Note: the PDK is modified. The flow below ran on ASAP7 with modified .lib files, in which the cells' delays, pin capacitances and power were randomly rescaled. The results are therefore not those of the original ASAP7. The other PDK files (.lef, .gds, wire RC) are unchanged.

### src/rtl/breakout_pkg.sv
// breakout_pkg: shared playfield geometry, brick layout and FSM encoding
// for the breakout game-logic blocks.
package breakout_pkg;
   localparam logic [8:0] X_MIN    = 9'd8;
   localparam logic [8:0] X_MAX    = 9'd311;
   localparam logic [7:0] Y_MIN    = 8'd8;
   localparam logic [7:0] Y_MAX    = 8'd239;
   localparam logic [7:0] PADDLE_Y = 8'd220;
   localparam logic [9:0] PADDLE_W = 10'd32;
   localparam logic [2:0][8:0] BRICK_X = {9'd200, 9'd150, 9'd100};
   localparam logic [7:0] BRICK_Y  = 8'd60;
   localparam logic [8:0] BRICK_W  = 9'd32;
   localparam logic [7:0] BRICK_H  = 8'd4;
   typedef enum logic [3:0] {
      S_IDLE,
      S_WAIT_TICK,
      S_CHK_WALL,
      S_CHK_PADDLE,
      S_CHK_BRICK0,
      S_CHK_BRICK1,
      S_CHK_BRICK2,
      S_MOVE,
      S_LOST,
      S_DONE
   } state_e;
   function automatic logic in_brick(input logic [8:0] cx, input logic [7:0] cy, input logic [8:0] bx);
      return cx >= bx && cx <= bx + BRICK_W - 9'd1 && cy >= BRICK_Y && cy <= BRICK_Y + BRICK_H - 8'd1;
   endfunction
endpackage

### src/rtl/frame_tick_gen.sv
// frame_tick_gen: free-running frame divider; wrap is high during the last
// count so the edge that returns the counter to zero is the tick edge.
module frame_tick_gen #(
   parameter int TICK_DIV = 833333
) (
   input  logic clk,
   input  logic reset,
   output logic wrap
);
   localparam int W = TICK_DIV > 1 ? $clog2(TICK_DIV) : 1;
   logic [W-1:0] cnt_q, cnt_d;
   always_comb begin
      wrap  = cnt_q == W'(TICK_DIV - 1);
      cnt_d = wrap ? '0 : cnt_q + 1'b1;
   end
   always_ff @(posedge clk or negedge reset) begin
      if (!reset) cnt_q <= '0;
      else cnt_q <= cnt_d;
   end
endmodule

### src/rtl/ball_physics.sv
// ball_physics: once per frame tick, resolves wall, paddle and brick
// collisions in sequence and moves the ball one pixel diagonally.
module ball_physics
   import breakout_pkg::*;
#(
   parameter int TICK_DIV = 833333,
   parameter int BALL_X0  = 160,
   parameter int BALL_Y0  = 200
) (
   input  logic       clk,
   input  logic       reset,
   input  logic       launch,
   input  logic [8:0] paddle_pos,
   output logic [8:0] ball_x,
   output logic [7:0] ball_y,
   output logic       fps,
   output logic       brick_hit,
   output logic [8:0] brick_x,
   output logic [7:0] brick_y,
   output logic [2:0] bricks_alive,
   output logic       miss,
   output logic       cleared
);
   state_e     state_q, state_d;
   logic [8:0] x_q, x_d, bx_q, bx_d, cx;
   logic [7:0] y_q, y_d, by_q, by_d, cy;
   logic       dx_q, dx_d, dy_q, dy_d;  // dx 1 = right, dy 1 = down
   logic       pend_q, pend_d, hit_q, hit_d;
   logic       fps_q, fps_d, brick_hit_q, brick_hit_d, miss_q, miss_d, cleared_q, cleared_d;
   logic [2:0] alive_q, alive_d;
   logic [1:0] bk;
   logic [9:0] paddle_hi;
   logic       brick_now, wrap;

   frame_tick_gen #(.TICK_DIV(TICK_DIV)) u_tick (
      .clk  (clk),
      .reset(reset),
      .wrap (wrap)
   );

   always_comb begin
      state_d     = state_q;
      x_d         = x_q;
      y_d         = y_q;
      dx_d        = dx_q;
      dy_d        = dy_q;
      hit_d       = hit_q;
      bx_d        = bx_q;
      by_d        = by_q;
      alive_d     = alive_q;
      fps_d       = 1'b0;
      brick_hit_d = 1'b0;
      miss_d      = 1'b0;
      cleared_d   = cleared_q;
      // a wrap during the exit cycle is impossible, so set simply wins
      pend_d      = wrap | (pend_q & (state_q != S_WAIT_TICK));
      cx          = dx_q ? x_q + 9'd1 : x_q - 9'd1;
      cy          = dy_q ? y_q + 8'd1 : y_q - 8'd1;
      bk          = state_q == S_CHK_BRICK0 ? 2'd0 : state_q == S_CHK_BRICK1 ? 2'd1 : 2'd2;
      paddle_hi   = {1'b0, paddle_pos} + PADDLE_W - 10'd1;
      brick_now   = (state_q inside {S_CHK_BRICK0, S_CHK_BRICK1, S_CHK_BRICK2}) &&
                    alive_q[bk] && !hit_q && in_brick(cx, cy, BRICK_X[bk]);
      if (brick_now) begin
         alive_d[bk] = 1'b0;
         dy_d        = ~dy_q;
         hit_d       = 1'b1;
         bx_d        = BRICK_X[bk];
         by_d        = BRICK_Y;
      end
      case (state_q)
         S_IDLE: if (launch) begin
            dx_d    = 1'b1;
            dy_d    = 1'b0;
            state_d = S_WAIT_TICK;
         end
         S_WAIT_TICK: if (pend_q) begin
            hit_d   = 1'b0;
            state_d = S_CHK_WALL;
         end
         S_CHK_WALL: begin
            if ((!dx_q && x_q == X_MIN) || (dx_q && x_q == X_MAX)) dx_d = ~dx_q;
            if (!dy_q && y_q == Y_MIN) dy_d = 1'b1;
            state_d = S_CHK_PADDLE;
         end
         S_CHK_PADDLE: begin
            state_d = S_CHK_BRICK0;
            if (dy_q && y_q == PADDLE_Y - 8'd1 && x_q >= paddle_pos && {1'b0, x_q} <= paddle_hi)
               dy_d = 1'b0;
            else if (dy_q && y_q == Y_MAX) begin
               state_d = S_LOST;
               miss_d  = 1'b1;
               x_d     = 9'(BALL_X0);
               y_d     = 8'(BALL_Y0);
            end
         end
         S_CHK_BRICK0: state_d = S_CHK_BRICK1;
         S_CHK_BRICK1: state_d = S_CHK_BRICK2;
         // the move lands on this edge so fps is high during MOVE
         S_CHK_BRICK2: begin
            x_d         = cx;
            y_d         = dy_d ? y_q + 8'd1 : y_q - 8'd1;
            fps_d       = 1'b1;
            brick_hit_d = hit_d;
            state_d     = S_MOVE;
         end
         S_MOVE: begin
            cleared_d = alive_q == 3'b000;
            state_d   = alive_q == 3'b000 ? S_DONE : S_WAIT_TICK;
         end
         S_LOST: state_d = S_IDLE;
         default: ;
      endcase
   end

   always_ff @(posedge clk or negedge reset) begin
      if (!reset) begin
         state_q     <= S_IDLE;
         x_q         <= 9'(BALL_X0);
         y_q         <= 8'(BALL_Y0);
         dx_q        <= 1'b1;
         dy_q        <= 1'b0;
         pend_q      <= 1'b0;
         hit_q       <= 1'b0;
         bx_q        <= '0;
         by_q        <= '0;
         alive_q     <= 3'b111;
         fps_q       <= 1'b0;
         brick_hit_q <= 1'b0;
         miss_q      <= 1'b0;
         cleared_q   <= 1'b0;
      end else begin
         state_q     <= state_d;
         x_q         <= x_d;
         y_q         <= y_d;
         dx_q        <= dx_d;
         dy_q        <= dy_d;
         pend_q      <= pend_d;
         hit_q       <= hit_d;
         bx_q        <= bx_d;
         by_q        <= by_d;
         alive_q     <= alive_d;
         fps_q       <= fps_d;
         brick_hit_q <= brick_hit_d;
         miss_q      <= miss_d;
         cleared_q   <= cleared_d;
      end
   end

   assign ball_x       = x_q;
   assign ball_y       = y_q;
   assign fps          = fps_q;
   assign brick_hit    = brick_hit_q;
   assign brick_x      = bx_q;
   assign brick_y      = by_q;
   assign bricks_alive = alive_q;
   assign miss         = miss_q;
   assign cleared      = cleared_q;
endmodule

### config.mk
export PLATFORM = asap7
export DESIGN_NAME = ball_physics
export DESIGN_NICKNAME = d
export VERILOG_FILES = /design/src/rtl/breakout_pkg.sv /design/src/rtl/frame_tick_gen.sv /design/src/rtl/ball_physics.sv
export SDC_FILE = /design/constraint.sdc
export NUM_CORES = 1
export LEC_CHECK = 0
export ABC_AREA = 1
export BUFFER_PORTS_ARGS = -buffer_cell BUFx2_ASAP7_75t_R
export CORE_MARGIN = 1
export CORE_UTILIZATION = 50
export CORNER = TC
export DETAILED_ROUTE_END_ITERATION = 10
export HOLD_SLACK_MARGIN = 3.0
export PLACE_DENSITY = 0.74
export REMOVE_ABC_BUFFERS = 1
export SLEW_MARGIN = 20
export SYNTH_ARGS = -nofsm -noshare
export SYNTH_HDL_FRONTEND = slang
export SYNTH_HIERARCHICAL = 1
export SYNTH_MINIMUM_KEEP_SIZE = 0
export SYNTH_SLANG_ARGS = --single-unit
export TC_NLDM_LIB_FILES = /design/modified/asap7sc7p5t_AO_RVT_TT_nldm_211120.lib /design/modified/asap7sc7p5t_INVBUF_RVT_TT_nldm_220122.lib /design/modified/asap7sc7p5t_OA_RVT_TT_nldm_211120.lib /design/modified/asap7sc7p5t_SIMPLE_RVT_TT_nldm_211120.lib /design/modified/asap7sc7p5t_SEQ_RVT_TT_nldm_220123.lib
### constraint.sdc
# times in ps, capacitances in fF
create_clock -name clk -period 1765 [get_ports clk]
set_input_delay 353 -clock clk [delete_from_list [all_inputs] [get_ports clk]]
set_output_delay 353 -clock clk [all_outputs]
set_load 2 [all_outputs]
### asap7_excerpts/config.mk
# Excerpt of asap7/config.mk
# A value set with ?= is a default, which the design's own settings replace.
export DONT_USE_CELLS          = *x1p*_ASAP7* *xp*_ASAP7*
export DONT_USE_CELLS          += SDF* ICG*
export MIN_ROUTING_LAYER       ?= M2
export MIN_CLK_ROUTING_LAYER   ?= M4
export MAX_ROUTING_LAYER       ?= M7
### asap7_excerpts/tech.lef
# Excerpt of asap7/lef/asap7_tech_1x_201209.lef
LAYER M2
  TYPE ROUTING ;
  DIRECTION HORIZONTAL ;
  WIDTH 0.018 ;
  PITCH 0.045 0.036 ;
END M2
LAYER M3
  TYPE ROUTING ;
  DIRECTION VERTICAL ;
  PITCH 0.036 ;
  WIDTH 0.018 ;
END M3
LAYER M4
  TYPE ROUTING ;
  DIRECTION HORIZONTAL ;
  PITCH 0.048 ;
  WIDTH 0.024 ;
END M4
LAYER M5
  TYPE ROUTING ;
  DIRECTION VERTICAL ;
  PITCH 0.048 ;
  WIDTH 0.024 ;
END M5
LAYER M6
  TYPE ROUTING ;
  DIRECTION HORIZONTAL ;
  PITCH 0.064 ;
  WIDTH 0.032 ;
END M6
LAYER M7
  TYPE ROUTING ;
  DIRECTION VERTICAL ;
  PITCH 0.064 ;
  WIDTH 0.032 ;
  TYPE ROUTING ;
  DIRECTION VERTICAL ;
END M7
# Excerpt of asap7/lef/asap7sc7p5t_28_R_1x_220121a.lef
SITE asap7sc7p5t
  CLASS CORE ;
  SIZE 0.054 BY 0.270 ;
END asap7sc7p5t
### asap7_excerpts/setRC.tcl
# Excerpt of asap7/setRC.tcl
# Resistance in kohm and capacitance in fF, per um of wire. Final timing uses extracted values instead.
set_layer_rc -layer M2 -resistance 4.62311E-02 -capacitance 1.84542E-01
set_layer_rc -layer M3 -resistance 3.63251E-02 -capacitance 1.53955E-01
set_layer_rc -layer M4 -resistance 2.03083E-02 -capacitance 1.89434E-01
set_layer_rc -layer M5 -resistance 1.93005E-02 -capacitance 1.71593E-01
set_layer_rc -layer M6 -resistance 1.18619E-02 -capacitance 1.76146E-01
set_layer_rc -layer M7 -resistance 1.25311E-02 -capacitance 1.47030E-01
set_wire_rc -signal -resistance 3.23151E-02 -capacitance 1.73323E-01
set_wire_rc -clock -resistance 5.13971E-02 -capacitance 1.44549E-01
### asap7_excerpts/modified/cells.lib
/* modified .lib (not the original values) */
/* An excerpt, not the whole library; the values are the modified ones that the flow read. It holds,
   for a selection of cell families, the type with the most instances after synthesis of run 1. It
   also covers part of the worst setup path after synthesis of run 1. Delay tables are given for
   some arcs of that path, cut to the rows and columns near its slews and loads. Where several
   tables fit an arc's edges, the slowest sets its delay; tables that set no delay on this path are
   left out. Further tables are examples, with their first few index points only. Units and nominal
   conditions, the same in each file, are given once. Other cells, attributes and tables are
   omitted. */
/* /design/modified/asap7sc7p5t_AO_RVT_TT_nldm_211120.lib (modified) */
library (asap7sc7p5t_AO_RVT_TT_nldm_211120) {
  delay_model : table_lookup;
  capacitive_load_unit (1,ff);
  leakage_power_unit : "1pW";
  time_unit : "1ps";
  voltage_unit : "1V";
  nom_voltage : 0.7;
  lu_table_template (delay_template_7x7_x1) {
    variable_1 : input_net_transition;
    variable_2 : total_output_net_capacitance;
  }
  cell (AO21x1_ASAP7_75t_R) {
    area : 0.08748;
    leakage_power () {
      value : 131.04;
    }
    pin (Y) {
      direction : output;
      function : "(A1 * A2) + (B)";
      max_capacitance : 46.08;
      timing () {
        related_pin : "B";
        timing_sense : positive_unate;
        timing_type : combinational;
        when : "(!A1 * A2)";
        cell_fall (delay_template_7x7_x1) {
          index_1 ("20, 40, 80");
          index_2 ("0.72, 1.44");
          values ( \
            "35.6952, 40.0905", \
            "41.9655, 46.5089", \
            "50.9661, 55.7202" \
          );
        }
      }
    }
    pin (A1) {
      direction : input;
      capacitance : 0.756194;
    }
    pin (A2) {
      direction : input;
      capacitance : 0.775227;
    }
    pin (B) {
      direction : input;
      capacitance : 0.776202;
    }
  }
}
/* /design/modified/asap7sc7p5t_INVBUF_RVT_TT_nldm_220122.lib (modified) */
library (asap7sc7p5t_INVBUF_RVT_TT_nldm_211120) {
  lu_table_template (delay_template_7x7_x1) {
    variable_1 : input_net_transition;
    variable_2 : total_output_net_capacitance;
  }
  cell (BUFx2_ASAP7_75t_R) {
    area : 0.0729;
    leakage_power () {
      value : 128.24;
    }
    pin (Y) {
      direction : output;
      function : "A";
      max_capacitance : 92.16;
      timing () {
        related_pin : "A";
        timing_sense : positive_unate;
        timing_type : combinational;
        cell_rise (delay_template_7x7_x1) {
          index_1 ("5, 10");
          index_2 ("1.44, 2.88");
          values ( \
            "24.6803, 29.5124", \
            "27.271, 32.0016" \
          );
        }
      }
    }
    pin (A) {
      direction : input;
      capacitance : 0.747991;
    }
  }
  cell (INVx1_ASAP7_75t_R) {
    area : 0.04374;
    leakage_power () {
      value : 76.2266;
    }
    pin (Y) {
      direction : output;
      function : "!A";
      max_capacitance : 46.08;
      timing () {
        related_pin : "A";
        timing_sense : negative_unate;
        timing_type : combinational;
        cell_rise (delay_template_7x7_x1) {
          index_1 ("5, 10");
          index_2 ("1.44, 2.88");
          values ( \
            "8.95554, 14.1737", \
            "10.5705, 15.7547" \
          );
        }
      }
    }
    pin (A) {
      direction : input;
      capacitance : 0.756312;
    }
  }
}
/* /design/modified/asap7sc7p5t_OA_RVT_TT_nldm_211120.lib (modified) */
library (asap7sc7p5t_OA_RVT_TT_nldm_211120) {
  lu_table_template (delay_template_7x7_x1) {
    variable_1 : input_net_transition;
    variable_2 : total_output_net_capacitance;
  }
  cell (OAI21x1_ASAP7_75t_R) {
    area : 0.11664;
    leakage_power () {
      value : 128.878;
    }
    pin (Y) {
      direction : output;
      function : "(!A1 * !A2) + (!B)";
      max_capacitance : 46.08;
      timing () {
        related_pin : "A2";
        timing_sense : negative_unate;
        timing_type : combinational;
        cell_fall (delay_template_7x7_x1) {
          index_1 ("10, 20, 40");
          index_2 ("0.72, 1.44, 2.88, 5.76");
          values ( \
            "12.353, 15.1982, 20.8023, 31.8758", \
            "15.0108, 18.2224, 24.1007, 35.1733", \
            "18.9838, 22.8635, 29.6669, 41.7158" \
          );
        }
      }
    }
    pin (A1) {
      direction : input;
      capacitance : 1.22364;
    }
    pin (A2) {
      direction : input;
      capacitance : 1.04775;
    }
    pin (B) {
      direction : input;
      capacitance : 1.37576;
    }
  }
}
/* /design/modified/asap7sc7p5t_SIMPLE_RVT_TT_nldm_211120.lib (modified) */
library (asap7sc7p5t_SIMPLE_RVT_TT_nldm_211120) {
  lu_table_template (delay_template_7x7_x1) {
    variable_1 : input_net_transition;
    variable_2 : total_output_net_capacitance;
  }
  power_lut_template (power_template_7x7_x1) {
    variable_1 : input_transition_time;
    variable_2 : total_output_net_capacitance;
  }
  cell (AND3x1_ASAP7_75t_R) {
    area : 0.08748;
    leakage_power () {
      value : 80.608;
    }
    pin (Y) {
      direction : output;
      function : "(A * B * C)";
      max_capacitance : 46.08;
      internal_power () {
        related_pin : "C";
        rise_power (power_template_7x7_x1) {
          index_1 ("5, 10");
          index_2 ("0.72, 1.44, 2.88");
          values ( \
            "0.105765, 0.110378, 0.115337", \
            "0.102287, 0.106689, 0.111678" \
          );
        }
      }
    }
    pin (A) {
      direction : input;
      capacitance : 0.619243;
    }
    pin (B) {
      direction : input;
      capacitance : 0.580666;
    }
    pin (C) {
      direction : input;
      capacitance : 0.579904;
    }
  }
  cell (AND4x1_ASAP7_75t_R) {
    area : 0.10206;
    pin (Y) {
      direction : output;
      function : "(A * B * C * D)";
      max_capacitance : 46.08;
      timing () {
        related_pin : "D";
        timing_sense : positive_unate;
        timing_type : combinational;
        cell_rise (delay_template_7x7_x1) {
          index_1 ("10, 20, 40, 80");
          index_2 ("2.88, 5.76");
          values ( \
            "40.8051, 52.8449", \
            "42.3212, 54.3535", \
            "44.9477, 57.0072", \
            "49.0158, 61.2704" \
          );
        }
      }
    }
    pin (A) {
      direction : input;
      capacitance : 0.624351;
    }
    pin (B) {
      direction : input;
      capacitance : 0.580147;
    }
    pin (C) {
      direction : input;
      capacitance : 0.576769;
    }
    pin (D) {
      direction : input;
      capacitance : 0.596168;
    }
  }
  cell (FAx1_ASAP7_75t_R) {
    area : 0.20412;
    leakage_power () {
      value : 222.798;
    }
    pin (CON) {
      direction : output;
      function : "(!A * !B) + (!A * !CI) + (!B * !CI)";
      max_capacitance : 46.08;
      timing () {
        related_pin : "A";
        timing_sense : negative_unate;
        timing_type : combinational;
        cell_rise (delay_template_7x7_x1) {
          index_1 ("5, 10, 20");
          index_2 ("0.72, 1.44");
          values ( \
            "29.144, 37.6932", \
            "31.5715, 40.2024", \
            "35.9154, 44.5354" \
          );
        }
      }
    }
    pin (SN) {
      direction : output;
      function : "(A * B * !CI) + (A * !B * CI) + (!A * B * CI) + (!A * !B * !CI)";
      max_capacitance : 46.08;
    }
    pin (A) {
      direction : input;
      capacitance : 2.00966;
    }
    pin (B) {
      direction : input;
      capacitance : 2.19638;
    }
    pin (CI) {
      direction : input;
      capacitance : 1.64391;
    }
  }
  cell (NAND2x1_ASAP7_75t_R) {
    area : 0.08748;
    leakage_power () {
      value : 71.1637;
    }
    pin (Y) {
      direction : output;
      function : "(!A) + (!B)";
      max_capacitance : 46.08;
      timing () {
        related_pin : "A";
        timing_sense : negative_unate;
        timing_type : combinational;
        cell_rise (delay_template_7x7_x1) {
          index_1 ("5, 10, 20");
          index_2 ("0.72, 1.44, 2.88");
          values ( \
            "15.877, 20.4122, 29.2579", \
            "18.5015, 23.1856, 32.0018", \
            "24.0986, 28.6944, 37.6198" \
          );
        }
      }
    }
    pin (A) {
      direction : input;
      capacitance : 0.980281;
    }
    pin (B) {
      direction : input;
      capacitance : 0.980428;
    }
  }
  cell (NOR2x1_ASAP7_75t_R) {
    area : 0.08748;
    leakage_power () {
      value : 104.22;
    }
    pin (Y) {
      direction : output;
      function : "(!A * !B)";
      max_capacitance : 46.08;
      timing () {
        related_pin : "B";
        timing_sense : negative_unate;
        timing_type : combinational;
        cell_fall (delay_template_7x7_x1) {
          index_1 ("10, 20, 40");
          index_2 ("0.72, 1.44, 2.88, 5.76");
          values ( \
            "9.60454, 12.2342, 17.4315, 27.3254", \
            "12.383, 15.7241, 21.059, 31.0569", \
            "16.195, 20.7489, 27.7766, 38.5774" \
          );
        }
      }
      internal_power () {
        related_pin : "B";
        rise_power (power_template_7x7_x1) {
          index_1 ("5, 10, 20");
          index_2 ("0.72, 1.44");
          values ( \
            "0.355806, 0.36278", \
            "0.344526, 0.355256", \
            "0.336781, 0.342498" \
          );
        }
      }
    }
    pin (A) {
      direction : input;
      capacitance : 1.41192;
    }
    pin (B) {
      direction : input;
      capacitance : 1.43422;
    }
  }
  cell (OR4x1_ASAP7_75t_R) {
    area : 0.10206;
    leakage_power () {
      value : 71.9498;
    }
    pin (Y) {
      direction : output;
      function : "(A) + (B) + (C) + (D)";
      max_capacitance : 46.08;
      timing () {
        related_pin : "A";
        timing_sense : positive_unate;
        timing_type : combinational;
        cell_rise (delay_template_7x7_x1) {
          index_1 ("5, 10");
          index_2 ("0.72, 1.44");
          values ( \
            "18.7601, 23.0215", \
            "21.116, 25.3572" \
          );
        }
      }
    }
    pin (A) {
      direction : input;
      capacitance : 0.679639;
    }
    pin (B) {
      direction : input;
      capacitance : 0.629115;
    }
    pin (C) {
      direction : input;
      capacitance : 0.624466;
    }
    pin (D) {
      direction : input;
      capacitance : 0.646644;
    }
  }
  cell (TIEHIx1_ASAP7_75t_R) {
    area : 0.04374;
    leakage_power () {
      value : 0.780381;
    }
    pin (H) {
      direction : output;
      function : "1";
    }
  }
  cell (XNOR2x2_ASAP7_75t_R) {
    area : 0.16038;
    pin (Y) {
      direction : output;
      function : "(A * B) + (!A * !B)";
      max_capacitance : 92.16;
      timing () {
        related_pin : "B";
        timing_sense : negative_unate;
        timing_type : combinational;
        when : "!A";
        cell_rise (delay_template_7x7_x1) {
          index_1 ("20, 40");
          index_2 ("1.44, 2.88");
          values ( \
            "39.5939, 43.5932", \
            "45.5795, 49.5752" \
          );
        }
      }
    }
    pin (A) {
      direction : input;
      capacitance : 1.34226;
    }
    pin (B) {
      direction : input;
      capacitance : 1.29768;
    }
  }
  cell (XOR2x2_ASAP7_75t_R) {
    area : 0.16038;
    leakage_power () {
      value : 268.01;
    }
    pin (Y) {
      direction : output;
      function : "(A * !B) + (!A * B)";
      max_capacitance : 92.16;
    }
    pin (A) {
      direction : input;
      capacitance : 1.27076;
    }
    pin (B) {
      direction : input;
      capacitance : 1.3414;
    }
  }
}
/* /design/modified/asap7sc7p5t_SEQ_RVT_TT_nldm_220123.lib (modified) */
library (asap7sc7p5t_SEQ_RVT_TT_nldm_220123) {
  lu_table_template (delay_template_7x7) {
    variable_1 : input_net_transition;
    variable_2 : total_output_net_capacitance;
  }
  power_lut_template (passive_power_template_7x1) {
    variable_1 : input_transition_time;
  }
  cell (DFFASRHQNx1_ASAP7_75t_R) {
    area : 0.37908;
    leakage_power () {
      value : 222.187;
    }
    pin (QN) {
      direction : output;
      function : "IQN";
      max_capacitance : 46.08;
      timing () {
        related_pin : "CLK";
        timing_sense : non_unate;
        timing_type : rising_edge;
        cell_rise (delay_template_7x7) {
          index_1 ("5, 10");
          index_2 ("0.72, 1.44, 2.88");
          values ( \
            "62.0561, 68.3318, 78.6519", \
            "64.1429, 70.4167, 80.7438" \
          );
        }
      }
    }
    pin (CLK) {
      direction : input;
      capacitance : 0.59714;
      internal_power () {
        when : "(!D * !RESETN * !SETN * !QN)";
        rise_power (passive_power_template_7x1) {
          index_1 ("5, 10");
          values ( \
            "0.283035, 0.279954" \
          );
        }
      }
    }
    pin (D) {
      direction : input;
      capacitance : 0.724566;
    }
    pin (RESETN) {
      direction : input;
      capacitance : 0.954329;
    }
    pin (SETN) {
      direction : input;
      capacitance : 1.39249;
    }
    ff (IQN,IQNN) {
      clear : "!SETN";
      clocked_on : "CLK";
      next_state : "!D";
      preset : "!RESETN";
    }
  }
}
(results with the modified .lib)
The excerpt's cells in the synthesized netlist of run 1
cells by type
  library cell      count  area (um^2)
  INVx1             109    4.768
  AND3x1            61     5.336
  DFFASRHQNx1       59     22.366
  NOR2x1            58     5.074
  OAI21x1           41     4.782
  AO21x1            30     2.624
  XOR2x2            26     4.170
  NAND2x1           19     1.662
  BUFx2             17     1.239
  AND4x1            10     1.021
  XNOR2x2           9      1.443
  TIEHIx1           2      0.087
  FAx1              1      0.204
  OR4x1             1      0.102
  other types (28)  122    13.428
  total             565    68.307

Cell delays on the worst setup path before layout of run 1
Ideal clock, no wire load.

start of the path
  path kind = in2reg
  arrival at the input port = 353.0 ps

arc by arc
  library cell  pins     edge in and out  input slew (ps)  load (fF)  arc delay (ps)  output arrival (ps)
  INVx1         A to Y   fall to rise     0.0              2.82       12.4            365.4
  AND4x1        D to Y   rise to rise     24.3             3.14       44.0            409.4
  AND2x2        B to Y   rise to rise     34.5             2.59       30.1            439.4
  NOR2x1        B to Y   rise to fall     16.9             1.71       15.6            455.1
  XNOR2x2       B to Y   fall to rise     20.9             1.99       41.4            496.5
  NOR2x1        B to Y   rise to fall     18.1             0.78       12.1            508.6
  AO21x1        B to Y   fall to fall     20.5             1.05       37.9            546.4
  OAI21x1       A2 to Y  fall to rise     18.5             0.55       17.7            564.1
  AND2x2        B to Y   rise to rise     22.5             1.05       23.3            587.4
  OAI21x1       A2 to Y  rise to fall     10.2             0.55       11.7            599.1
  AND2x2        B to Y   fall to fall     15.8             1.05       21.6            620.6
  OAI21x1       A2 to Y  fall to rise     8.6              1.05       17.0            637.7
  OAI21x1       A2 to Y  rise to fall     23.5             1.45       19.1            656.7
  INVx2         A to Y   fall to rise     26.2             0.72       9.2             666.0

at the end point
  data arrival time = 666.0 ps
  data required time = 1742.1 ps
  slack = 1076.1 ps

(results with the modified .lib)
==> impl_metrics.tcl, run 1 <==
set metrics [dict create \
    critPathKind "reg2reg" \
    chipHeight_um 13.69 \
    syn-cell-area_um2 68.31 \
    dieArea_um2 187.4 \
    cp.required_ps 1843 \
    postCtsSetupRepairBufs 0 \
    grt_first_pass_wirelength_um 2166 \
    synthAdderAreaFrac 0.002988 \
    place_worst_setup_slack_ps 1026 \
    crit_top_cell "OAI21x1" \
    grtUsagem3 0.1696 \
    cp_cell_sequence "BUFx3 > FAx1 > INVx1 > OAI21x1 > OAI21x1 > XOR2x2 > NAND2x2 > OAI21x1 > AOI21x1 > OAI21x1 > INVx1 > OAI21x1 > NAND2x2 > NOR2x1 > OAI21x1" \
    grt_usage 0.08705 \
    gp_congestion 0.5530 \
    hold_path_class "reg2reg" \
    worstPathBufferInverterCount 3 \
    port_buffers 46 \
    arrival_ps 762 \
    leakage_nw 69.25 \
    antenna_left 0 \
    cts.sinks 59 \
    syn_inst 565 \
    wl_per_cell_um 1.729 \
    final.period_utilization 0.3875 \
    diodes 0 \
    finalHoldViolCount 0 \
    min_period_ps 683.9 \
    numCtsBuffers 9 \
    start_util 0.5188 \
    max-slew-margin-rel 0.3216 \
    worst_slack_ps 1081 \
    drive_above_1_share 0.2754 \
    num_io_pins 53 \
    wl_m2_um 504 \
    finalSetupViolCount 0 \
    ys.flop_type "DFFASRHQNx1" \
    synth_xor_area_frac 0.08730 \
    irDropWorstVdd_v 0.0003659 \
    regArea_um2 22.37 \
    async_flop_share 1.000 \
    cts_hold_buf 0 \
    worstSkewPairLatency_ps 102 \
    detailroute.wirelength.m4_um 126 \
    die_w_um 13.69 \
    via_per_inst 6.640 \
    fmax_mhz 1462 \
    cp_top_family "compound AO/OA/AOI/OAI gates" \
    grt_overflow_total 0 \
    htree_levels 3 \
    synth_compound_area_frac 0.1712 \
    layout.nets 677 \
    fill_cells 737 \
    tightest_slew_ps 217.1 \
    yosys.area_share.simple 0.3014 \
    endpoint_kind "flop" \
    gr-usage-m4 0.02205 \
    drt_iter0_drc 121 \
    vias 4993 \
    grt-busiest-layer "M2" \
    rsz0062_at_grt "no" \
    slew_violations 0 \
    drtPass1Iterations 4 \
    dr_wl_m3_um 632 \
    row_count 42 \
    cp-start-kind "flop" \
    hold-worst-slack_ps 79.21 \
    wirelength_um 1300 \
    maxCapViolCount 0 \
    cts_tree "done" \
    m2_usage 0.2059 \
    syn_to_final_growth_pct 12.42 \
    setup_tns_ps 0 \
    cpPeakStageDelay_ps 75 \
    multi_input_area_um2 38.45 \
    ys_seq_elements 59 \
    root_buffer "BUFx4" \
    grt_pass1_vias 4648 \
    clockBufferDepth 2 \
    yosysWarningCount 33 \
    status "complete, no violations" \
    clk_pin_slew_ps 33 \
    final.setup_skew_ps 7.696 \
    critPathSlowestCell "DFFASRHQNx1" \
    path_max_fanout 14 \
    post_cts_resized 0 \
    seq_area_frac_synth 0.3274 \
    final_util 0.5833 \
    placedCellCount 737 \
    synth_comb_area_leader "simple AND/OR/NAND/NOR gates" \
    synth_cell_types 42 \
    coreArea_um2 131.7 \
    instances_no_fill 752 \
    dpl.hpwl_um 1027 \
    powerDensity_nw_per_um2 902.4 \
    syn_avg_cell_area_um2 0.1209 \
    drc 0 \
    grt_max_degree 32 \
]
## through the flow
stage               cell area [um^2]  total power [W]
floorplan                      68.88       0.00002800
global placement               74.87       0.00002990
detailed placement             74.87       0.00003000
CTS                            76.79       0.00006950
global route                   76.79       0.00007144
finish                         76.79       0.00006930
## synthesized netlist by cell type (3+ instances only)
master,number,area share
BUFx2,17,0.018
OAI22x1,3,0.0064
NAND2x1,19,0.024
XNOR2x2,9,0.021
AND3x1,61,0.078
AND3x2,4,0.0060
DFFASRHQNx1,59,0.33
AOI21x1,8,0.014
AND5x1,4,0.0068
INVx2,5,0.0043
AND4x1,10,0.015
XOR2x2,26,0.061
AO21x1,30,0.038
AND2x4,3,0.0064
INVx1,109,0.070
NOR2x1,58,0.074
OAI21x1,41,0.070
AND3x4,3,0.0090
AO22x1,4,0.0077
OA21x2,8,0.012
AOI22x1,3,0.0064
AND2x2,53,0.068
## path summary, 6_finish.rpt
| kind | slack [ps] | cells past startpoint | startpoint | endpoint |
|---|---|---|---|---|
| worst max-delay path | 1081 | 15 | dx_q$_DFFE_PN1P_ | ball_y[2]$_DFFE_PN0P_ |
| worst min-delay path | 79 | 1 | brick_x[2]$_DFFE_PN0P_ | brick_x[2]$_DFFE_PN0P_ |
| worst max register to register | 1081 | 15 | dx_q$_DFFE_PN1P_ | ball_y[2]$_DFFE_PN0P_ |
| worst min register to register | 79 | 1 | brick_x[2]$_DFFE_PN0P_ | brick_x[2]$_DFFE_PN0P_ |
| max in group asynchronous | 1267 | 2 | reset | ball_x[7]$_DFFE_PN1P_ |
| min in group asynchronous | 267 | 1 | reset | u_tick/cnt_q[19]$_DFF_PN0_ |
## power breakdown
part	switching [W]	internal, W	leakage [nW]
sequential	0	0.0000237	6.69
combinational	0.00000379	0.00000163	60.2
clock	0.0000171	0.0000230	2.32
## cell type report
type / instances / area share
Clock buffer: 15 / 0.02506
Tie cell: 65 / 0.03702
Sequential cell: 59 / 0.2912
Timing Repair Buffer: 48 / 0.04614
Inverter: 116 / 0.06797
Multi-Input combinational cell: 365 / 0.5007
Tap cell: 84 / 0.03190
## worst register-to-register path: cells and delay by family, from the launching register on
kind | cells | stage delay (ps)
flops | 1 | 75
compound gates | 7 | 213
buf+inv | 3 | 124
xor+xnor | 1 | 51
simple gates | 3 | 121
fa+ha+maj | 1 | 77
## logic make-up after synthesis
logic type,Yosys count
adder cells (fa/ha/maj),1
flip-flops,59
AND/OR/NAND/NOR,222
AO/OA/AOI/OAI,105
other,3
buffers and inverters,138
XOR/XNOR,37
## cells in the final DEF, fill, tap and decap left out, types with 3 or more instances in the layout
master / Yosys / routed
AOI22x1: 3 / 3
NOR2x1: 58 / 58
NAND2x1: 19 / 19
AND4x1: 10 / 10
INVx1: 109 / 109
TIEHIx1: 2 / 59
TIELOx1: 1 / 6
OAI22x1: 3 / 3
BUFx3: 1 / 3
BUFx8: 0 / 3
AND3x2: 4 / 4
AND2x2: 53 / 53
INVx2: 5 / 5
AND5x1: 4 / 4
XNOR2x2: 9 / 9
BUFx2: 17 / 46
AND3x4: 3 / 3
OA21x2: 8 / 8
AND2x4: 3 / 3
AND3x1: 61 / 61
OAI21x1: 41 / 41
XOR2x2: 26 / 26
AO22x1: 4 / 4
AOI21x1: 8 / 8
DFFASRHQNx1: 59 / 59
AO21x1: 30 / 30
BUFx4: 0 / 9
## registers in the layout (all words and copies together) (netlist names)
| signal | flops |
|---|---|
| dy_q | 1 |
| brick_hit | 1 |
| state_q | 4 |
| dx_q | 1 |
| cleared | 1 |
| miss | 1 |
| brick_y | 1 |
| ball_y | 8 |
| pend_q | 1 |
| fps | 1 |
| ball_x | 9 |
| bricks_alive | 3 |
| u_tick/cnt_q | 20 |
| brick_x | 6 |
| hit_q | 1 |
## layer usage
layer / up-vias / share of wire
M2: 2748 / 0.39
M3: 286 / 0.49
M7: - / 0
M1: 1915 / -
M4: 44 / 0.097
M5: 0 / 0.028
M6: 0 / 0
Note: power is estimated with default switching activity, not from simulation.
==> run 2, diff against run 1 <==
--- a/config.mk
+++ b/config.mk
@@ -12,7 +12,7 @@
 export CORNER = TC
 export DETAILED_ROUTE_END_ITERATION = 10
 export HOLD_SLACK_MARGIN = 3.0
-export PLACE_DENSITY = 0.74
+export PLACE_DENSITY = 0.77
 export REMOVE_ABC_BUFFERS = 1
 export SLEW_MARGIN = 20
 export SYNTH_ARGS = -nofsm -noshare
==> constraint.sdc (replaced) <==
# times in ps, capacitances in fF
create_clock -name clk -period 561 [get_ports clk]
set_input_delay 112.2 -clock clk [delete_from_list [all_inputs] [get_ports clk]]
set_output_delay 112.2 -clock clk [all_outputs]
set_load 2 [all_outputs]
(results with the modified .lib)
==> run 2 against run 1 <==
  * The flow now finishes with violations (setup timing)
  * Power increased to 3.2 times the previous value
  * Cell count up 4.0%
  * Die area did not move
  * Sequential share of layout area fell by 1.2 points
  * Maximum frequency grew 16%
  * Clock skew is 0.29 ps higher
  * Sequential power grew to 3.1 times the previous value
  * Critical path depth rose by 1
  * Hold slack worse by 47 ps
  * Sequential cell count is the same
  * Largest power group unchanged
==> impl_metrics.tcl, run 2 (synthesized netlist as in run 1, its figures left out) <==
set metrics [dict create \
    tightest_slew_ps 195.8 \
    grt_max_degree 32 \
    fmax_mhz 1695 \
    finalHoldViolCount 0 \
    chipHeight_um 13.69 \
    final.period_utilization 1.052 \
    clk_pin_slew_ps 36 \
    critPathSlowestCell "DFFASRHQNx1" \
    dieArea_um2 187.4 \
    drive_above_1_share 0.3152 \
    start_util 0.5188 \
    die_w_um 13.69 \
    htree_levels 3 \
    final.setup_skew_ps 7.986 \
    critPathKind "reg2reg" \
    min_period_ps 590.0 \
    grt_usage 0.09034 \
    num_io_pins 53 \
    drtPass1Iterations 4 \
    finalSetupViolCount 11 \
    syn_to_final_growth_pct 17.05 \
    postCtsSetupRepairBufs 0 \
    root_buffer "BUFx4" \
    wirelength_um 1345 \
    worstSkewPairLatency_ps 102 \
    placedCellCount 765 \
    cp.required_ps 643 \
    path_max_fanout 6 \
    max-slew-margin-rel 0.3882 \
    numCtsBuffers 9 \
    maxCapViolCount 0 \
    rsz0062_at_grt "yes" \
    cts.sinks 59 \
    drt_iter0_drc 119 \
    final_util 0.6073 \
    gp_congestion 0.5746 \
    hold_path_class "in2async" \
    irDropWorstVdd_v 0.001276 \
    row_count 42 \
    worst_slack_ps -29.04 \
    layout.nets 706 \
    cp_top_family "compound AO/OA/AOI/OAI gates" \
    total_power_w 0.0002200 \
    cp_cell_sequence "BUFx3 > XNOR2x2 > NAND2x1 > OAI21x1 > OAI21x1 > INVx1 > OAI21x1 > AND3x1 > INVx1 > OAI21x1 > INVx1 > OAI21x1 > NAND2x2 > OAI21x1 > OAI21x1 > INVx2" \
    vias 4990 \
    grt_overflow_total 0 \
    dpl.hpwl_um 1067 \
    wl_per_cell_um 1.720 \
    final_common_cell "INVx1" \
    diodes 0 \
    max_flop_register "u_tick/cnt_q" \
    arrival_ps 672 \
    status "finished with violations" \
    via_per_inst 6.381 \
    cpPeakStageDelay_ps 102 \
    failed_checks "setup timing" \
    clockBufferDepth 2 \
    powerDensity_nw_per_um2 2751 \
    grt_pass1_vias 4917 \
    worstPathBufferInverterCount 5 \
    cts_tree "done" \
    coreArea_um2 131.7 \
    largest_reg_flops 20 \
    cp-start-kind "flop" \
    port_buffers 46 \
    grt_first_pass_wirelength_um 2253 \
    drc 0 \
    hold-worst-slack_ps 32.28 \
    antenna_left 0 \
    instances_no_fill 782 \
    endpoint_kind "flop" \
    crit_top_cell "OAI21x1" \
    final_cell_mix "INVx1 (107), AND3x1 (59), DFFASRHQNx1 (59), TIEHIx1 (59), NOR2x1 (58)" \
    leakage_nw 76.68 \
    slew_violations 0 \
]
[run 2: cell types whose count changed in the layout (fill, tap and decap cells not counted), sizes merged]
cell  delta
BUF     +28
INV      +2
[run 2: what timing repair did]
item                       4_1_cts  5_1_grt
resized for setup               10        1
hold buffers                     0        0
pin swaps                       16        2
setup endpoints to repair       15       15
cloned                           1        0
[run 2: final cells by class]
class	instances	area (um^2)
fillers	709	51.70
multi-input cells	365	38.65
flip-flops and latches	59	22.37
repair buffers	77	6.430
inverters	116	5.278
tie cells	65	2.843
well taps	84	2.449
clock buffers	14	1.779
clock inverters	2	0.1604
[run 2: power breakdown]
| group | switching (W) | internal (W) |
|---|---|---|
| Sequential | 0 | 0.0000743 |
| Clock | 0.0000590 | 0.0000693 |
| Combinational | 0.0000119 | 0.00000530 |
[run 2: metal layers]
metal  global-route usage  routed length (um)  vias up
M1                      -                   -     1973
M6                      0                   0        0
M3                 0.2041                 740      278
M5                0.02559                  43        0
M7                      0                   0        -
M4                0.02267                 102       51
M2                 0.1835                 459     2688
[run 2: through the flow]
step	cell area, um^2	worst slack, ps	setup TNS, ps
5_1_grt	79.96	-45.55	-405.7
3_3_place_gp	77.55	-15.10	-93.99
2_1_floorplan	68.88	-128.1	-1495
6_report	79.96	-29.04	-164.6
3_5_place_dp	77.55	-25.95	-232.2
4_1_cts	79.84	-25.60	-146.4
[run 2: worst register-to-register path: stages, from the launching register on]
cell,delay [ps]
DFFASRHQNx1,102
BUFx3,64
XNOR2x2,60
NAND2x1,24
OAI21x1,20
OAI21x1,34
INVx1,22
OAI21x1,20
AND3x1,27
INVx1,10
OAI21x1,28
INVx1,16
OAI21x1,35
NAND2x2,47
OAI21x1,27
OAI21x1,25
INVx2,10
[run 2: final timing paths]
kind | startpoint | end | slack (ps) | cells past startpoint
worst max-delay path | dx_q$_DFFE_PN1P_ | dy_q$_DFF_PN0_ | -29 | 16
worst min-delay path | reset | ball_x[4]$_DFFE_PN0P_ | 32 | 1
worst max register to register | dx_q$_DFFE_PN1P_ | dy_q$_DFF_PN0_ | -29 | 16
worst min register to register | brick_x[6]$_DFFE_PN0P_ | brick_x[6]$_DFFE_PN0P_ | 79 | 1
max in group asynchronous | reset | u_tick/cnt_q[7]$_DFF_PN0_ | 373 | 2
min in group clk | brick_x[6]$_DFFE_PN0P_ | brick_x[6]$_DFFE_PN0P_ | 79 | 1
==> run 3, diff against run 2 <==
--- a/config.mk
+++ b/config.mk
@@ -7,6 +7,7 @@
 export LEC_CHECK = 0
 export ABC_AREA = 1
 export BUFFER_PORTS_ARGS = -buffer_cell BUFx2_ASAP7_75t_R
+export CORE_ASPECT_RATIO = 1.75
 export CORE_MARGIN = 1
 export CORE_UTILIZATION = 50
 export CORNER = TC
(results with the modified .lib)
==> run 3 against run 2 <==
  * Setup slack got worse by 0.76 ps
  * The run still ends with setup timing unresolved
  * Largest cell class unchanged
  * Critical endpoint unchanged
  * Power fell by 0.99%
  * Sequential share of layout area is 0.23 points lower
  * Highest routed layer unchanged
  * Clock skew is 0.63 ps lower
  * Largest power group unchanged
  * Hold slack better by 5.6 ps
==> impl_metrics.tcl, run 3 (synthesized netlist as in run 1, its figures left out) <==
set metrics [dict create \
    status "finished with violations" \
    failed_checks "setup timing" \
    r2r_end "dy_q$_DFF_PN0_" \
    hold_path_class "in2async" \
    syn_to_final_growth_pct 18.02 \
    row_count 56 \
    final_cell_area_um2 80.61 \
    finalSetupViolCount 8 \
    fmax_mhz 1693 \
    drc 0 \
    htree_levels 3 \
    dr_wl_m3_um 884 \
    rr_worst_depth 14 \
    grt_overflow_total 0 \
    grt_first_pass_wirelength_um 2343 \
    final_common_cell "INVx1" \
    r2r_setup_slack_ps -30 \
    setup_tns_ps -178.3 \
    dpl.hpwl_um 1191 \
    grt_pass1_vias 4944 \
    diodes 0 \
    die_w_um 10.84 \
    drive_above_1_share 0.3162 \
    tightest_slew_ps 214.7 \
    critPathKind "reg2reg" \
    crit_end "dy_q$_DFF_PN0_" \
    wirelength_um 1447 \
    vias 5060 \
    grt_max_degree 35 \
    cp.required_ps 642 \
    irDropWorstVdd_v 0.001018 \
    port_buffers 46 \
    cts.sinks 59 \
    max_flop_register "u_tick/cnt_q" \
    clk_pin_slew_ps 34 \
    drt_iter0_drc 103 \
    chipHeight_um 17.46 \
    detailroute.wirelength.m4_um 75 \
    wl_m2_um 429 \
    min_period_ps 590.8 \
    coreArea_um2 133.1 \
    worstSkewPairLatency_ps 100 \
    drtPass1Iterations 4 \
    leakage_nw 75.87 \
    num_io_pins 53 \
    final.period_utilization 1.053 \
    finalHoldViolCount 0 \
    largest_reg_flops 20 \
    layout.nets 708 \
    placed_cell_area_um2 78.43 \
    final.setup_skew_ps 7.351 \
    grt_usage 0.09558 \
    reg2reg_from "dx_q$_DFFE_PN1P_" \
    clockBufferDepth 2 \
    antenna_left 0 \
    numCtsBuffers 9 \
    cp-start-kind "flop" \
    path_max_fanout 6 \
    slew_violations 0 \
    cts_tree "done" \
    arrival_ps 672 \
    instances_no_fill 811 \
    maxCapViolCount 0 \
    dieArea_um2 189.2 \
    worst_slack_ps -29.80 \
    via_per_inst 6.239 \
    root_buffer "BUFx4" \
    wl_per_cell_um 1.784 \
    gp_congestion 0.5899 \
    endpoint_kind "flop" \
    placedCellCount 795 \
    final_cell_mix "INVx1 (108), DFFASRHQNx1 (59), TIEHIx1 (59)" \
    powerDensity_nw_per_um2 2702 \
    max-slew-margin-rel 0.3292 \
    start_util 0.5133 \
    crit_start "dx_q$_DFFE_PN1P_" \
    rsz0062_at_grt "yes" \
]
## run 3: cell count changes in the layout (fill, tap and decap cells not counted), sizes merged
| cell | delta |
|---|---|
| INV | -2 |
| BUF | +3 |
## run 3: critical path: stages (launching register included)
cell,delay [ps]
DFFASRHQNx1,104
BUFx6f,53
XOR2x2,58
INVx1,16
XOR2x2,50
OAI21x1,33
OAI21x1,36
AOI21x1,25
OAI21x1,37
INVx1,17
OAI21x1,35
NAND2x2,45
OAI21x1,26
OAI21x1,25
INVx2,10
## run 3: how the worst min path moves through the flow
stage / to / slack, ps / depth (start not counted)
after floorplan: bricks_alive[0]$_DFFE_PN1P_ / 77 / 1
after global placement: bricks_alive[0]$_DFFE_PN1P_ / 80 / 1
after detailed placement: bricks_alive[0]$_DFFE_PN1P_ / 80 / 1
after CTS: fps$_DFF_PN0_ / 40 / 1
after global routing: fps$_DFF_PN0_ / 37 / 1
final: fps$_DFF_PN0_ / 38 / 1
## run 3: repair_timing
item	CTS	global route
endpoints found under the setup margin	9	14
cloned	1	0
pin swaps	4	9
setup buffers	0	0
resized for setup	1	6
hold buffers	0	0
## run 3: area by class of cell
type                            instances  area, um^2
Clock buffer                           15       1.925
Fill cell                             744       52.47
Inverter                              116       5.234
Multi-Input combinational cell        365       38.61
Sequential cell                        59       22.37
Tap cell                              112       3.266
Tie cell                               65       2.843
Timing Repair Buffer                   79       6.371
## run 3: metal layers
layer	vias to the layer above	part of all wire	global-route usage
M7	-	0	0
M6	0	0	0
M5	0	0.040	0.03197
M4	53	0.052	0.01851
M3	246	0.61	0.2453
M2	2785	0.30	0.1600
M1	1976	-	-
## run 3: stage by stage
step / utilization / total power, W / setup WS [ps] / hold slack, ps
2_1_floorplan: - / 0.00008796 / -128.1 / 77.24
3_3_place_gp: 0.5893 / 0.00009432 / -15.70 / 80.26
3_5_place_dp: 0.5893 / 0.00009453 / -22.14 / 80.10
4_1_cts: 0.6044 / 0.0002189 / -21.45 / 39.81
5_1_grt: 0.6057 / 0.0002243 / -47.09 / 37.15
6_report: 0.6057 / 0.0002178 / -29.80 / 37.83
## run 3: power breakdown
| part | internal, W | leakage, nW | switching, W |
|---|---|---|---|
| registers | 0.0000744 | 6.69 | 0 |
| logic | 0.00000531 | 66.9 | 0.0000121 |
| clock network | 0.0000724 | 2.32 | 0.0000534 |
| total | 0.000152 | 75.9 | 0.0000656 |
